Note: the PDK is modified. The flow below ran on ASAP7 with modified .lib files, in which the cells' delays, pin capacitances and power were randomly rescaled. The results are therefore not those of the original ASAP7. The other PDK files (.lef, .gds, wire RC) are unchanged.

==> config.mk <==
export PLATFORM = asap7
export DESIGN_NAME = wb_mem_bridge
export DESIGN_NICKNAME = d
export VERILOG_FILES = /design/src/rtl/wb_mem_bridge.sv
export SDC_FILE = /design/constraint.sdc
export NUM_CORES = 1
export LEC_CHECK = 0
export BUFFER_PORTS_ARGS = -buffer_cell BUFx2_ASAP7_75t_R
export CAP_MARGIN = 20
export CORE_MARGIN = 0.5
export CORE_UTILIZATION = 57
export CORNER = WC
export CTS_CLUSTER_DIAMETER = 5
export DETAILED_ROUTE_END_ITERATION = 16
export HOLD_SLACK_MARGIN = 5.0
export PLACE_DENSITY = 0.91
export SLEW_MARGIN = 20
export SYNTH_ARGS = -nofsm -noshare
export SYNTH_HDL_FRONTEND = slang
export SYNTH_SLANG_ARGS = --single-unit
export WC_NLDM_LIB_FILES = /design/modified/asap7sc7p5t_AO_RVT_SS_nldm_211120.lib /design/modified/asap7sc7p5t_INVBUF_RVT_SS_nldm_220122.lib /design/modified/asap7sc7p5t_OA_RVT_SS_nldm_211120.lib /design/modified/asap7sc7p5t_SIMPLE_RVT_SS_nldm_211120.lib /design/modified/asap7sc7p5t_SEQ_RVT_SS_nldm_220123.lib
==> constraint.sdc <==
# times in ps, capacitances in fF
create_clock -name clk -period 3590 [get_ports clk]
set_input_delay 359 -clock clk [delete_from_list [all_inputs] [get_ports clk]]
set_output_delay 359 -clock clk [all_outputs]
set_load 3 [all_outputs]
==> src/rtl/wb_mem_bridge.sv <==
// Wishbone 128-bit line port to 32-bit word memory bridge.
// Splits each line access into four word beats with retry on a stalled memory.
//
// Ports:
//   clk, rst            clock, asynchronous active-high reset
//   CYC, STB, WE        wishbone cycle / strobe / write-enable from master
//   SEL, ADR, DAT_M     line byte enables, byte address, write line
//   DAT_S, ACK, RTY     read line, transfer done, transfer abandoned
//   mem_addr/read/write word request to memory (held until mem_resp)
//   mem_wdata/byte_en   write word and its byte enables
//   mem_rdata, mem_resp read word and word-complete strobe
module wb_mem_bridge #(
  parameter int RTY_LIMIT = 255
) (
  input  logic         clk,
  input  logic         rst,
  input  logic         CYC,
  input  logic         STB,
  input  logic         WE,
  input  logic [15:0]  SEL,
  input  logic [31:0]  ADR,
  input  logic [127:0] DAT_M,
  output logic [127:0] DAT_S,
  output logic         ACK,
  output logic         RTY,
  output logic [31:0]  mem_addr,
  output logic         mem_read,
  output logic         mem_write,
  output logic [31:0]  mem_wdata,
  output logic [3:0]   mem_byte_en,
  input  logic [31:0]  mem_rdata,
  input  logic         mem_resp
);

  localparam int WW = $clog2(RTY_LIMIT + 1);
  localparam logic [WW-1:0] WaitMax = WW'(RTY_LIMIT - 1);

  typedef enum logic [1:0] {
    IDLE,
    BEAT,
    ACK_S,
    RTY_S
  } state_t;

  state_t         state_q, state_d;
  logic [27:0]    line_q, line_d;
  logic           we_q, we_d;
  logic [15:0]    sel_q, sel_d;
  logic [127:0]   wdat_q, wdat_d;
  logic [127:0]   buf_q, buf_d;
  logic [127:0]   dat_q, dat_d;
  logic [1:0]     beat_q, beat_d;
  logic [WW-1:0]  wait_q, wait_d;
  logic           abort_q, abort_d;

  logic [3:0]     be_w;
  logic           skip_w;
  logic           done_w;
  logic           unused_adr;

  assign unused_adr = ^ADR[3:0];

  assign be_w   = sel_q[{beat_q, 2'b00} +: 4];
  // A write beat with no enabled bytes never reaches memory.
  assign skip_w = we_q & (be_w == 4'h0);
  assign done_w = skip_w | mem_resp;

  // State register
  always_ff @(posedge clk or posedge rst) begin
    if (rst) begin
      state_q <= IDLE;
      line_q  <= '0;
      we_q    <= 1'b0;
      sel_q   <= '0;
      wdat_q  <= '0;
      buf_q   <= '0;
      dat_q   <= '0;
      beat_q  <= '0;
      wait_q  <= '0;
      abort_q <= 1'b0;
    end else begin
      state_q <= state_d;
      line_q  <= line_d;
      we_q    <= we_d;
      sel_q   <= sel_d;
      wdat_q  <= wdat_d;
      buf_q   <= buf_d;
      dat_q   <= dat_d;
      beat_q  <= beat_d;
      wait_q  <= wait_d;
      abort_q <= abort_d;
    end
  end

  // Next-state
  always_comb begin
    state_d = state_q;
    line_d  = line_q;
    we_d    = we_q;
    sel_d   = sel_q;
    wdat_d  = wdat_q;
    buf_d   = buf_q;
    dat_d   = dat_q;
    beat_d  = beat_q;
    wait_d  = wait_q;
    abort_d = abort_q;
    unique case (state_q)
      IDLE: begin
        if (CYC && STB) begin
          line_d  = ADR[31:4];
          we_d    = WE;
          sel_d   = SEL;
          wdat_d  = DAT_M;
          beat_d  = '0;
          wait_d  = '0;
          abort_d = 1'b0;
          state_d = BEAT;
        end
      end
      BEAT: begin
        // A master that drops CYC gets its current beat finished silently.
        abort_d = abort_q | ~CYC;
        if (done_w) begin
          wait_d = '0;
          beat_d = beat_q + 2'd1;
          if (!we_q) begin
            buf_d[{beat_q, 5'b0} +: 32] = mem_rdata;
          end
          if (abort_d) begin
            state_d = IDLE;
          end else if (beat_q == 2'd3) begin
            state_d = ACK_S;
            if (!we_q) begin
              dat_d = buf_d;
            end
          end
        end else if (wait_q == WaitMax) begin
          wait_d  = '0;
          state_d = abort_d ? IDLE : RTY_S;
        end else begin
          wait_d = wait_q + 1'b1;
        end
      end
      ACK_S: state_d = IDLE;
      RTY_S: state_d = IDLE;
    endcase
  end

  // Outputs
  always_comb begin
    mem_addr    = '0;
    mem_wdata   = '0;
    mem_byte_en = '0;
    mem_read    = 1'b0;
    mem_write   = 1'b0;
    if (state_q == BEAT) begin
      mem_addr    = {line_q, beat_q, 2'b00};
      mem_wdata   = wdat_q[{beat_q, 5'b0} +: 32];
      mem_byte_en = be_w;
      mem_read    = ~we_q;
      mem_write   = we_q & ~skip_w;
    end
    ACK   = (state_q == ACK_S);
    RTY   = (state_q == RTY_S);
    DAT_S = dat_q;
  end

endmodule

==> asap7_excerpts/config.mk <==
# Some lines of asap7/config.mk
# The design's config.mk overrides what is set with ?=.
export DONT_USE_CELLS          = *x1p*_ASAP7* *xp*_ASAP7*
export DONT_USE_CELLS          += SDF* ICG*
export MIN_ROUTING_LAYER       ?= M2
export MIN_CLK_ROUTING_LAYER   ?= M4
export MAX_ROUTING_LAYER       ?= M7
==> asap7_excerpts/tech.lef <==
# Some lines of asap7/lef/asap7_tech_1x_201209.lef
LAYER M2
  TYPE ROUTING ;
  DIRECTION HORIZONTAL ;
  WIDTH 0.018 ;
  PITCH 0.045 0.036 ;
END M2
LAYER M3
  TYPE ROUTING ;
  DIRECTION VERTICAL ;
  PITCH 0.036 ;
  WIDTH 0.018 ;
END M3
LAYER M4
  TYPE ROUTING ;
  DIRECTION HORIZONTAL ;
  PITCH 0.048 ;
  WIDTH 0.024 ;
END M4
LAYER M5
  TYPE ROUTING ;
  DIRECTION VERTICAL ;
  PITCH 0.048 ;
  WIDTH 0.024 ;
END M5
LAYER M6
  TYPE ROUTING ;
  DIRECTION HORIZONTAL ;
  PITCH 0.064 ;
  WIDTH 0.032 ;
END M6
LAYER M7
  TYPE ROUTING ;
  DIRECTION VERTICAL ;
  PITCH 0.064 ;
  WIDTH 0.032 ;
  TYPE ROUTING ;
  DIRECTION VERTICAL ;
END M7
# Some lines of asap7/lef/asap7sc7p5t_28_R_1x_220121a.lef
SITE asap7sc7p5t
  CLASS CORE ;
  SIZE 0.054 BY 0.270 ;
END asap7sc7p5t
==> asap7_excerpts/setRC.tcl <==
# Some lines of asap7/setRC.tcl
# Resistance in kohm and capacitance in fF, per um of wire. Final timing uses extracted values instead.
set_layer_rc -layer M2 -resistance 4.62311E-02 -capacitance 1.84542E-01
set_layer_rc -layer M3 -resistance 3.63251E-02 -capacitance 1.53955E-01
set_layer_rc -layer M4 -resistance 2.03083E-02 -capacitance 1.89434E-01
set_layer_rc -layer M5 -resistance 1.93005E-02 -capacitance 1.71593E-01
set_layer_rc -layer M6 -resistance 1.18619E-02 -capacitance 1.76146E-01
set_layer_rc -layer M7 -resistance 1.25311E-02 -capacitance 1.47030E-01
set_wire_rc -signal -resistance 3.23151E-02 -capacitance 1.73323E-01
set_wire_rc -clock -resistance 5.13971E-02 -capacitance 1.44549E-01
==> asap7_excerpts/modified/cells.lib <==
/* modified .lib (not the original values) */
/* Excerpt of the modified library that the flow read. It holds, for a selection of cell families,
   the type with the most total area after synthesis of run 1. Some cells of the worst setup path
   after layout of run 1 are included. Some of that path's arcs have their delay table, with only
   the index points near the path's slews and loads. Of an arc's conditions, only those that set its
   delay on the path are kept. The other tables are samples, cut to their first index points. All
   files have the units and conditions of the first. Other cells, attributes and tables are omitted.
   */
/* /design/modified/asap7sc7p5t_AO_RVT_SS_nldm_211120.lib (modified) */
library (asap7sc7p5t_AO_RVT_SS_nldm_211120) {
  delay_model : table_lookup;
  capacitive_load_unit (1,ff);
  leakage_power_unit : "1pW";
  time_unit : "1ps";
  voltage_unit : "1V";
  nom_voltage : 0.63;
  lu_table_template (delay_template_7x7_x1) {
    variable_1 : input_net_transition;
    variable_2 : total_output_net_capacitance;
  }
  cell (AO21x1_ASAP7_75t_R) {
    area : 0.08748;
    leakage_power () {
      value : 1898.73;
    }
    pin (Y) {
      direction : output;
      function : "(A1 * A2) + (B)";
      timing () {
        related_pin : "A1";
        timing_sense : positive_unate;
        timing_type : combinational;
        cell_rise (delay_template_7x7_x1) {
          index_1 ("5, 10");
          index_2 ("0.72, 1.44");
          values ( \
            "29.1912, 35.4029", \
            "30.685, 36.9004" \
          );
        }
      }
    }
    pin (A1) {
      direction : input;
      capacitance : 0.514506;
    }
    pin (A2) {
      direction : input;
      capacitance : 0.528252;
    }
    pin (B) {
      direction : input;
      capacitance : 0.529141;
    }
  }
}
/* /design/modified/asap7sc7p5t_INVBUF_RVT_SS_nldm_220122.lib (modified) */
library (asap7sc7p5t_INVBUF_RVT_SS_nldm_211120) {
  lu_table_template (delay_template_7x7_x1) {
    variable_1 : input_net_transition;
    variable_2 : total_output_net_capacitance;
  }
  cell (BUFx2_ASAP7_75t_R) {
    area : 0.0729;
    leakage_power () {
      value : 4130.12;
    }
    pin (Y) {
      direction : output;
      function : "A";
      timing () {
        related_pin : "A";
        timing_sense : positive_unate;
        timing_type : combinational;
        cell_rise (delay_template_7x7_x1) {
          index_1 ("20, 40");
          index_2 ("23.04, 46.08");
          values ( \
            "85.4514, 148.186", \
            "91.1974, 153.945" \
          );
        }
      }
    }
    pin (A) {
      direction : input;
      capacitance : 0.55715;
    }
  }
  cell (INVx1_ASAP7_75t_R) {
    area : 0.04374;
    leakage_power () {
      value : 947.592;
    }
    pin (Y) {
      direction : output;
      function : "!A";
    }
    pin (A) {
      direction : input;
      capacitance : 0.497739;
    }
  }
  cell (INVx2_ASAP7_75t_R) {
    area : 0.05832;
    pin (Y) {
      direction : output;
      function : "!A";
      timing () {
        related_pin : "A";
        timing_sense : negative_unate;
        timing_type : combinational;
        cell_fall (delay_template_7x7_x1) {
          index_1 ("80, 160, 320");
          index_2 ("2.88, 5.76, 11.52");
          values ( \
            "38.414, 53.267, 74.8357", \
            "52.0142, 72.8962, 103.502", \
            "70.7355, 99.9156, 142.321" \
          );
        }
      }
    }
    pin (A) {
      direction : input;
      capacitance : 0.95405;
    }
  }
}
/* /design/modified/asap7sc7p5t_OA_RVT_SS_nldm_211120.lib (modified) */
library (asap7sc7p5t_OA_RVT_SS_nldm_211120) {
  lu_table_template (delay_template_7x7_x1) {
    variable_1 : input_net_transition;
    variable_2 : total_output_net_capacitance;
  }
  power_lut_template (power_template_7x7_x1) {
    variable_1 : input_transition_time;
    variable_2 : total_output_net_capacitance;
  }
  cell (OA211x2_ASAP7_75t_R) {
    area : 0.11664;
    pin (Y) {
      direction : output;
      function : "(A1 * B * C) + (A2 * B * C)";
      timing () {
        related_pin : "C";
        timing_sense : positive_unate;
        timing_type : combinational;
        when : "(A1 * A2 * B)";
        cell_fall (delay_template_7x7_x1) {
          index_1 ("10, 20, 40");
          index_2 ("1.44, 2.88");
          values ( \
            "63.7159, 70.7514", \
            "67.4865, 74.5336", \
            "75.8, 82.8076" \
          );
        }
      }
    }
    pin (A1) {
      direction : input;
      capacitance : 0.393691;
    }
    pin (A2) {
      direction : input;
      capacitance : 0.418821;
    }
    pin (B) {
      direction : input;
      capacitance : 0.3175;
    }
    pin (C) {
      direction : input;
      capacitance : 0.326386;
    }
  }
  cell (OA21x2_ASAP7_75t_R) {
    area : 0.10206;
    leakage_power () {
      value : 3144.56;
    }
    pin (Y) {
      direction : output;
      function : "(A1 * B) + (A2 * B)";
      internal_power () {
        related_pin : "B";
        when : "(!A1 * A2)";
        rise_power (power_template_7x7_x1) {
          index_1 ("5, 10");
          index_2 ("1.44, 2.88, 5.76");
          values ( \
            "0.246401, 0.257225, 0.26731", \
            "0.242953, 0.253396, 0.263654" \
          );
        }
      }
    }
    pin (A1) {
      direction : input;
      capacitance : 0.446314;
    }
    pin (A2) {
      direction : input;
      capacitance : 0.472344;
    }
    pin (B) {
      direction : input;
      capacitance : 0.462499;
    }
  }
}
/* /design/modified/asap7sc7p5t_SIMPLE_RVT_SS_nldm_211120.lib (modified) */
library (asap7sc7p5t_SIMPLE_RVT_SS_nldm_211120) {
  lu_table_template (delay_template_7x7_x1) {
    variable_1 : input_net_transition;
    variable_2 : total_output_net_capacitance;
  }
  power_lut_template (power_template_7x7_x1) {
    variable_1 : input_transition_time;
    variable_2 : total_output_net_capacitance;
  }
  cell (AND3x1_ASAP7_75t_R) {
    area : 0.08748;
    leakage_power () {
      value : 1658.58;
    }
    pin (Y) {
      direction : output;
      function : "(A * B * C)";
      timing () {
        related_pin : "A";
        timing_sense : positive_unate;
        timing_type : combinational;
        cell_rise (delay_template_7x7_x1) {
          index_1 ("5, 10, 20");
          index_2 ("0.72, 1.44, 2.88");
          values ( \
            "42.3955, 50.1079, 63.4877", \
            "43.9958, 51.6627, 65.0808", \
            "47.6641, 55.3535, 68.7622" \
          );
        }
      }
    }
    pin (A) {
      direction : input;
      capacitance : 0.548668;
    }
    pin (B) {
      direction : input;
      capacitance : 0.511133;
    }
    pin (C) {
      direction : input;
      capacitance : 0.510343;
    }
  }
  cell (NAND2x1_ASAP7_75t_R) {
    area : 0.08748;
    leakage_power () {
      value : 1264.68;
    }
    pin (Y) {
      direction : output;
      function : "(!A) + (!B)";
      timing () {
        related_pin : "A";
        timing_sense : negative_unate;
        timing_type : combinational;
        cell_rise (delay_template_7x7_x1) {
          index_1 ("5, 10");
          index_2 ("0.72, 1.44");
          values ( \
            "21.1347, 27.8362", \
            "23.4562, 30.2152" \
          );
        }
      }
      internal_power () {
        related_pin : "B";
        rise_power (power_template_7x7_x1) {
          index_1 ("5, 10, 20");
          index_2 ("0.72, 1.44");
          values ( \
            "0.303475, 0.312967", \
            "0.291011, 0.302896", \
            "0.281333, 0.287744" \
          );
        }
      }
    }
    pin (A) {
      direction : input;
      capacitance : 1.07288;
    }
    pin (B) {
      direction : input;
      capacitance : 1.07236;
    }
  }
  cell (NOR2x1_ASAP7_75t_R) {
    area : 0.08748;
    leakage_power () {
      value : 1988.22;
    }
    pin (Y) {
      direction : output;
      function : "(!A * !B)";
      timing () {
        related_pin : "A";
        timing_sense : negative_unate;
        timing_type : combinational;
        cell_rise (delay_template_7x7_x1) {
          index_1 ("5, 10");
          index_2 ("0.72, 1.44, 2.88");
          values ( \
            "16.5942, 22.1278, 33.0743", \
            "18.5364, 24.1111, 35.1025" \
          );
        }
      }
    }
    pin (A) {
      direction : input;
      capacitance : 0.987215;
    }
    pin (B) {
      direction : input;
      capacitance : 1.00344;
    }
  }
  cell (OR2x2_ASAP7_75t_R) {
    area : 0.08748;
    leakage_power () {
      value : 2268.58;
    }
    pin (Y) {
      direction : output;
      function : "(A) + (B)";
    }
    pin (A) {
      direction : input;
      capacitance : 0.572371;
    }
    pin (B) {
      direction : input;
      capacitance : 0.589053;
    }
  }
  cell (OR4x1_ASAP7_75t_R) {
    area : 0.10206;
    pin (Y) {
      direction : output;
      function : "(A) + (B) + (C) + (D)";
      timing () {
        related_pin : "C";
        timing_sense : positive_unate;
        timing_type : combinational;
        cell_fall (delay_template_7x7_x1) {
          index_1 ("20, 40, 80");
          index_2 ("1.44, 2.88");
          values ( \
            "57.8568, 66.8444", \
            "60.9292, 69.9276", \
            "66.7233, 75.773" \
          );
        }
      }
    }
    pin (A) {
      direction : input;
      capacitance : 0.670325;
    }
    pin (B) {
      direction : input;
      capacitance : 0.616955;
    }
    pin (C) {
      direction : input;
      capacitance : 0.612082;
    }
    pin (D) {
      direction : input;
      capacitance : 0.635185;
    }
  }
  cell (TIEHIx1_ASAP7_75t_R) {
    area : 0.04374;
    leakage_power () {
      value : 2.09905;
    }
    pin (H) {
      direction : output;
      function : "1";
    }
  }
  cell (XOR2x2_ASAP7_75t_R) {
    area : 0.16038;
    leakage_power () {
      value : 3719.43;
    }
    pin (Y) {
      direction : output;
      function : "(A * !B) + (!A * B)";
      timing () {
        related_pin : "A";
        timing_sense : positive_unate;
        timing_type : combinational;
        when : "!B";
        cell_rise (delay_template_7x7_x1) {
          index_1 ("5, 10");
          index_2 ("1.44, 2.88");
          values ( \
            "34.3404, 40.6877", \
            "35.8546, 42.1883" \
          );
        }
      }
    }
    pin (A) {
      direction : input;
      capacitance : 0.686277;
    }
    pin (B) {
      direction : input;
      capacitance : 0.729936;
    }
  }
}
/* /design/modified/asap7sc7p5t_SEQ_RVT_SS_nldm_220123.lib (modified) */
library (asap7sc7p5t_SEQ_RVT_SS_nldm_220123) {
  lu_table_template (delay_template_7x7) {
    variable_1 : input_net_transition;
    variable_2 : total_output_net_capacitance;
  }
  power_lut_template (passive_power_template_7x1) {
    variable_1 : input_transition_time;
  }
  cell (DFFASRHQNx1_ASAP7_75t_R) {
    area : 0.37908;
    leakage_power () {
      value : 4725.18;
    }
    pin (QN) {
      direction : output;
      function : "IQN";
      timing () {
        related_pin : "CLK";
        timing_sense : non_unate;
        timing_type : rising_edge;
        cell_rise (delay_template_7x7) {
          index_1 ("10, 20");
          index_2 ("0.72, 1.44");
          values ( \
            "78.7982, 87.1066", \
            "82.5908, 90.9072" \
          );
        }
      }
    }
    pin (CLK) {
      direction : input;
      capacitance : 0.503419;
      internal_power () {
        when : "(!D * !RESETN * !SETN * !QN)";
        rise_power (passive_power_template_7x1) {
          index_1 ("5, 10, 20");
          values ( \
            "0.303543, 0.301295, 0.297735" \
          );
        }
      }
    }
    pin (D) {
      direction : input;
      capacitance : 0.612261;
    }
    pin (RESETN) {
      direction : input;
      capacitance : 0.816669;
    }
    pin (SETN) {
      direction : input;
      capacitance : 1.19064;
    }
    ff (IQN,IQNN) {
      clear : "!SETN";
      clocked_on : "CLK";
      next_state : "!D";
      preset : "!RESETN";
    }
  }
}
(results with the modified .lib)
# The excerpt's cells in the synthesized netlist of run 1
[synth_cell_usage]
columns = ["cell", "n", "total_area_um2"]
rows = [
  ["DFFASRHQNx1", 410, 155.423],
  ["NAND2x1", 274, 23.970],
  ["OA21x2", 212, 21.637],
  ["OA211x2", 171, 19.945],
  ["BUFx2", 177, 12.903],
  ["AO21x1", 130, 11.372],
  ["NOR2x1", 128, 11.197],
  ["INVx1", 206, 9.010],
  ["OR2x2", 73, 6.386],
  ["AND3x1", 47, 4.112],
  ["OR4x1", 5, 0.510],
  ["XOR2x2", 2, 0.321],
  ["INVx2", 2, 0.117],
  ["TIEHIx1", 1, 0.044],
  ["other types (18)", 127, 15.149],
  ["all cells", 1965, 292.096],
]

# Slew, load and delay along the final worst setup path of run 1
# Loads are pin plus wire capacitance. Wire resistance can move a delay away from a plain table lookup.
[layout_path_start]
path_kind = "register -> output"
launch_clk_at_ps = 117.3
[layout_path_arcs]
columns = ["cell", "pins", "edge_in_out", "input_wire_delay_ps", "input_slew_ps", "fanout", "load_fF", "arc_delay_ps"]
rows = [
  ["DFFASRHQNx1", "CLK -> QN", "rise -> rise", 0.0, 15.2, 1, 0.84, 82.2],
  ["BUFx2", "A -> Y", "rise -> rise", 0.1, 32.0, 42, 28.29, 96.1],
  ["INVx2", "A -> Y", "rise -> fall", 2.6, 191.5, 12, 9.37, 96.5],
  ["BUFx6f", "A -> Y", "fall -> fall", 1.7, 123.4, 16, 11.04, 52.2],
  ["OA211x2", "C -> Y", "fall -> fall", 2.0, 27.8, 2, 1.42, 70.6],
  ["OR4x1", "C -> Y", "fall -> fall", 0.2, 26.8, 2, 2.36, 64.5],
  ["OA211x2", "A2 -> Y", "fall -> fall", 0.2, 35.7, 1, 1.51, 64.1],
  ["BUFx2", "A -> Y", "fall -> fall", 0.2, 31.0, 1, 3.38, 36.3],
]
[layout_capture]
arrival_ps = 687.2
required_ps = 3231.0
path_slack_ps = 2543.8

(results with the modified .lib)
==> results of run 1 <==
cell usage after synthesis (47+ instances only):
cell and number:
OR2x2 73, NOR2x1 128, OA21x2 212, OA211x2 171, DFFASRHQNx1 410, AO21x1 130
BUFx2 177, NAND2x1 274, AND3x1 47, AOI21x1 96, INVx1 206
cells in the final DEF (no fill, tap or decap), types with 3 or more instances in the layout:
master,count
BUFx2,412
DFFASRHQNx1,410
TIEHIx1,410
NAND2x1,274
OA21x2,212
INVx1,210
OA211x2,171
AO21x1,130
NOR2x1,128
AOI21x1,96
OR2x2,73
BUFx16f,50
AND3x1,47
BUFx5,14
BUFx24,8
CKINVDCx6p67,7
INVx4,6
CKINVDCx8,6
OR3x1,5
OR4x1,5
AND2x2,5
BUFx8,5
OAI21x1,4
BUFx4f,4
CKINVDCx5p33,4
BUFx3,4
CKINVDCx11,3
BUFx6f,3
area by class of cell:
cell class | count | area share (%)
multi-input combinational | 1164 | 31.3
clock buffer | 56 | 4.61
sequential | 410 | 42.7
tie | 412 | 4.95
tap | 166 | 1.33
clock inverter | 33 | 2.18
timing repair buffer | 450 | 10.4
inverter | 208 | 2.52
critical path: stages, from the launching register on:
cell and delay [ps]:
DFFASRHQNx1 82, BUFx2 96, INVx2 96, BUFx6f 52, OA211x2 71, OR4x1 65, OA211x2 64, BUFx2 36
layer usage:
| layer | GRT usage (%) | wire, um | vias to the layer above | share of wire, % |
|---|---|---|---|---|
| M7 | 0 | 0 | - | 0 |
| M5 | 3.77 | 292 | 4 | 4.5 |
| M3 | 27.7 | 3260 | 1953 | 50 |
| M6 | 0 | 1 | 0 | 0.015 |
| M1 | - | - | 7452 | - |
| M4 | 4.38 | 1020 | 302 | 16 |
| M2 | 31.9 | 1960 | 11300 | 30 |
power groups by stage:
stage | combinational (mW) | clock, mW | sequential [mW]
floorplan | 0.227 | 0 | 0.274
global placement | 0.264 | 0 | 0.269
detailed placement | 0.268 | 0 | 0.270
CTS | 0.270 | 0.169 | 0.268
global route | 0.284 | 0.174 | 0.270
finish | 0.276 | 0.169 | 0.269
logic make-up after synthesis:
family	Yosys count	share of synthesized area, %
XOR/XNOR	3	0.165
other	2	0.0299
AO/OA/AOI/OAI	618	22.4
buffers and inverters	389	7.76
flip-flops	410	53.2
AND/OR/NAND/NOR	543	16.5
flip-flops by register name, summed over array words and instances, names as in the netlist:
register  flops
sel_q        16
we_q          1
DAT_S       128
buf_q        96
wait_q        8
state_q       2
line_q       28
abort_q       1
beat_q        2
wdat_q      128
how the worst max path moves through the flow:
stage / to / depth (start not counted)
2_1_floorplan: DAT_S[0]$_DFFE_PP0P_ / 1
3_3_place_gp: mem_write / 6
3_5_place_dp: DAT_S[100]$_DFFE_PP0P_ / 5
4_1_cts: mem_write / 7
5_1_grt: mem_write / 7
6_report: mem_write / 7
==> qor.csv, run 1 <==
metric;value;unit
hold_buf cts;0;
Peak Freq;956;MHz
DRC;0;
Final Max Slew Viols;0;
area of the multi-input gates;114;um2
Avg Cell Area, Syn;0.149;um2
Unique masters post-synth;32;
CTS max path bufs;3;
Mapped Area;292;um2
share of layout cells above drive strength 1;36.8;%
Seq pwr share;37.7;%
Post-Route Skew;12.0;ps
number of global-route vias before repair;19400;
FF+latch count, synth;410;
via count;21000;
final setup fails;0;
asr flop ratio synth;100;%
post-placement setup slack;2651;ps
Comb pwr share;38.7;%
fin nets;2909;
I/O pin cnt;414;
crit end category;output pin;
Int Power;522;uW
Synth area leader;DFFASRHQNx1;
leading register cell type out of synthesis;DFFASRHQNx1;
Sequential Area;155;um2
DR iter-0 viols;645;
Worst Slack Setup Final;2544;ps
Setup crit start;beat_q[1]$_DFFE_PP0P_;
Reg2Reg Depth;11;
r2r startpoint;beat_q[1]$_DFFE_PP0P_;
final core utilization;71.9;%
Max-Cap Viols;0;
Hold WS;88.7;ps
CP max FO;42;
post-cts resize count;0;
r2r setup slk;2703;ps
Port Buffer Count;407;
Power Dens Cells;1960;nW/um2
Worst setup SP type;flip-flop;
total gr overflow;0;
critical path arrival;687;ps
WL final;6540;um
final hold violations;0;
setup bufs post-CTS;0;
total CTS buffers;49;
Hold Path Class;flip-flop to flip-flop;
Seq/Total Area, Yosys;53.2;%
cells after synthesis;1965;
unrepaired setup endpoints after global routing;false;
TNS Setup;0;ps
number of routed nets with antenna violations;0;
Placer Congestion;0.577;
Psw;185;uW
Filler cells;1989;
R2R Path End;buf_q[87]$_DFFE_PP0P_;
first-pass GRT wire length;9980;um
Tcrit/Tclk final;29.1;%
YS warnings;1;
CTS tree;done;
post-synth top area share;53.2;%
Rows;83;
status;complete, no violations;
Skew-Pair Late Insertion Delay;117;ps
Slew headroom;27.1;%
maximum VDD drop;0.00101;V
clock root buffer;BUFx8;
top cells by area, synth;DFFASRHQNx1 53%, NAND2x1 8.2%, OA21x2 7.4%;
minimum clock period;1046;ps
crit path kind;flip-flop to output pin;
clock power share;23.7;%
die span in y;23.6;um
Sw Share;26.0;%
Clock Sinks;410;
Post-DP Area;335;um2
Worst-path clk slew;15;ps
Cell Count, Final, Fillers Out;2899;
Core Footprint;506;um2
Starting Density;57.7;%
worst slew pin tran;233;ps
fin area;364;um2
P&R area growth vs syn;24.6;%
Diodes inserted;0;
die area;559;um2
chip width;23.6;um
pin count of the biggest net entering global routing;102;
Hold Path Depth;1;
first-pass iteration count of the detailed router;5;
leakage power;5650;nW
sink of the worst hold path;DAT_S[36]$_DFFE_PP0P_;
Crit path required time;3231;ps
HP Start;DAT_S[36]$_DFFE_PP0P_;
Total GRT Usage;13.7;%
WL/cell;2.26;um
Final Power;713;uW
vias per cell;7.25;
H-tree levels;2;
Placed Cells incl. Taps;2798;
dpl hpwl;4250;um
Power figures use the tool's default switching activity.
==> run 2, diff against run 1 <==
Settings changed: ABC_AREA set to 1.
Clock period 3590 ps to 1080 ps, I/O delays scaled along.
(results with the modified .lib)
==> qor.csv, run 2 <==
metric;value;unit
crit path capture;mem_addr[23];
Mapped Area;315;um2
DRC;0;
Hold Path Class;input pin to flip-flop;
share of layout cells above drive strength 1;24.9;%
chip width;24.5;um
DR iter-0 viols;608;
Port Buffer Count;407;
WL/cell;2.49;um
Final Max Slew Viols;0;
first-pass iteration count of the detailed router;4;
CP max FO;41;
Core Footprint;544;um2
Diodes inserted;0;
final hold violations;0;
Clock Sinks;442;
first-pass GRT wire length;11500;um
die span in y;24.5;um
Peak Freq;1190;MHz
CTS max path bufs;3;
Setup crit start;state_q[1]$_DFFE_PP0P_;
Tcrit/Tclk final;77.5;%
number of global-route vias before repair;21400;
Post-Route Skew;15.7;ps
slowest cell on the critical path;INVx4;
Placed Cells incl. Taps;2955;
Synth area leader;DFFASRHQNx1;
Slew headroom;17.6;%
TNS Setup;0;ps
vias per cell;7.56;
dpl hpwl;4970;um
final setup fails;0;
Avg Cell Area, Syn;0.152;um2
Power Dens Cells;7130;nW/um2
leakage power;6370;nW
Starting Density;57.9;%
Total GRT Usage;15.0;%
Cell Count, Final, Fillers Out;3085;
I/O pin cnt;414;
Synth top cells by count;442 x DFFASRHQNx1, 398 x NOR2x1, 337 x AO21x1;
post-cts resize count;0;
P&R area growth vs syn;25.8;%
asr flop ratio synth;100;%
total gr overflow;0;
Worst-path clk slew;16;ps
FF+latch count, synth;442;
R2R Path End;buf_q[21]$_DFFE_PP0P_;
setup bufs post-CTS;0;
unrepaired setup endpoints after global routing;false;
total CTS buffers;59;
Crit path required time;972;ps
Skew-Pair Late Insertion Delay;130;ps
Reg2Reg Depth;8;
Worst setup SP type;flip-flop;
worst slew pin tran;264;ps
maximum VDD drop;0.00277;V
post-synth top area share;53.2;%
CTS tree;done;
status;complete, no violations;
Max-Cap Viols;0;
commonest non-fill, non-tap cells in the layout;442 x DFFASRHQNx1, 442 x TIEHIx1, 428 x BUFx2;
leading register cell type out of synthesis;DFFASRHQNx1;
YS warnings;1;
cells after synthesis;2069;
WL final;7670;um
die area;601;um2
number of cells on the critical path;6;
hold_buf cts;0;
minimum clock period;837;ps
Critical Path Max Stage Delay;146;ps
Final Power;2.82;mW
r2r setup slk;248;ps
critical path arrival;729;ps
critical path cell sequence;INVx3 -> NOR2x1 -> BUFx2 -> INVx4 -> NOR2x1 -> BUFx2;
top cells by area, synth;DFFASRHQNx1 53%, NOR2x1 11%, AO21x1 9.4%;
fin nets;3078;
top-count cell post-synth;DFFASRHQNx1;
number of routed nets with antenna violations;0;
via count;23300;
H-tree levels;2;
Crit path max-delay family;buffers and inverters;
clock root buffer;BUFx8;
Rows;86;
Seq/Total Area, Yosys;53.2;%
pin count of the biggest net entering global routing;136;
Buf/Inv on CP;4;
Unique masters post-synth;23;
crit end category;output pin;
crit path kind;flip-flop to output pin;
r2r startpoint;state_q[1]$_DFFE_PP0P_;
Placer Congestion;0.601;
[run 2: cell families (layout without fill, tap and decap cells)]
logic type,after synthesis,in the layout,synth area share [%]
flops,442,442,53.2
xor+xnor,4,4,0.204
buf+inv,312,714,6.01
simple gates,623,623,17.3
compound gates,686,686,23.3
other cells,2,444,0.0278
[run 2: area by class of cell]
type / instances / area (um2)
clock buffer: 79 / 24.4
clock inverter: 31 / 6.20
fill: 2165 / 148
inverter: 146 / 6.79
multi-input combinational: 1313 / 129
sequential: 442 / 168
tap: 172 / 5.02
tie: 444 / 19.4
timing repair buffer: 458 / 38.3
[run 2: where the power goes]
group	internal [mW]	total, mW	leakage (nW)	switching (mW)
clock network	0.534	0.747	1240	0.212
registers	0.823	0.934	1110	0.110
logic	0.638	1.14	4020	0.500
[run 2: through the flow]
step	setup WS, ps	hold WS, ps	instance area, um2	utilization, %
after floorplan	210	80.1	334	-
after global placement	334	82.4	360	66.2
after detailed placement	324	83.3	360	66.2
after CTS	244	6.29	391	71.9
after global routing	216	5.05	396	72.8
final	243	10.7	396	72.8
[run 2: metal layers]
metal  wire length [um]  vias up  GRT usage [%]
M1                    -     8078              -
M2                 2100    12600           32.1
M3                 3950     2301           31.5
M4                 1250      371           6.01
M5                  365        4           4.39
M6                    4        0              0
M7                    0        -              0
[run 2: how the worst min path moves through the flow]
stage / startpoint / to / cells past startpoint
after floorplan: buf_q[119]$_DFFE_PP0P_ / buf_q[119]$_DFFE_PP0P_ / 1
after global placement: buf_q[62]$_DFFE_PP0P_ / buf_q[62]$_DFFE_PP0P_ / 1
after detailed placement: buf_q[33]$_DFFE_PP0P_ / buf_q[33]$_DFFE_PP0P_ / 1
after CTS: DAT_M[95] / wdat_q[95]$_DFFE_PP0P_ / 2
after global routing: DAT_M[15] / wdat_q[15]$_DFFE_PP0P_ / 2
final: DAT_M[44] / wdat_q[44]$_DFFE_PP0P_ / 2
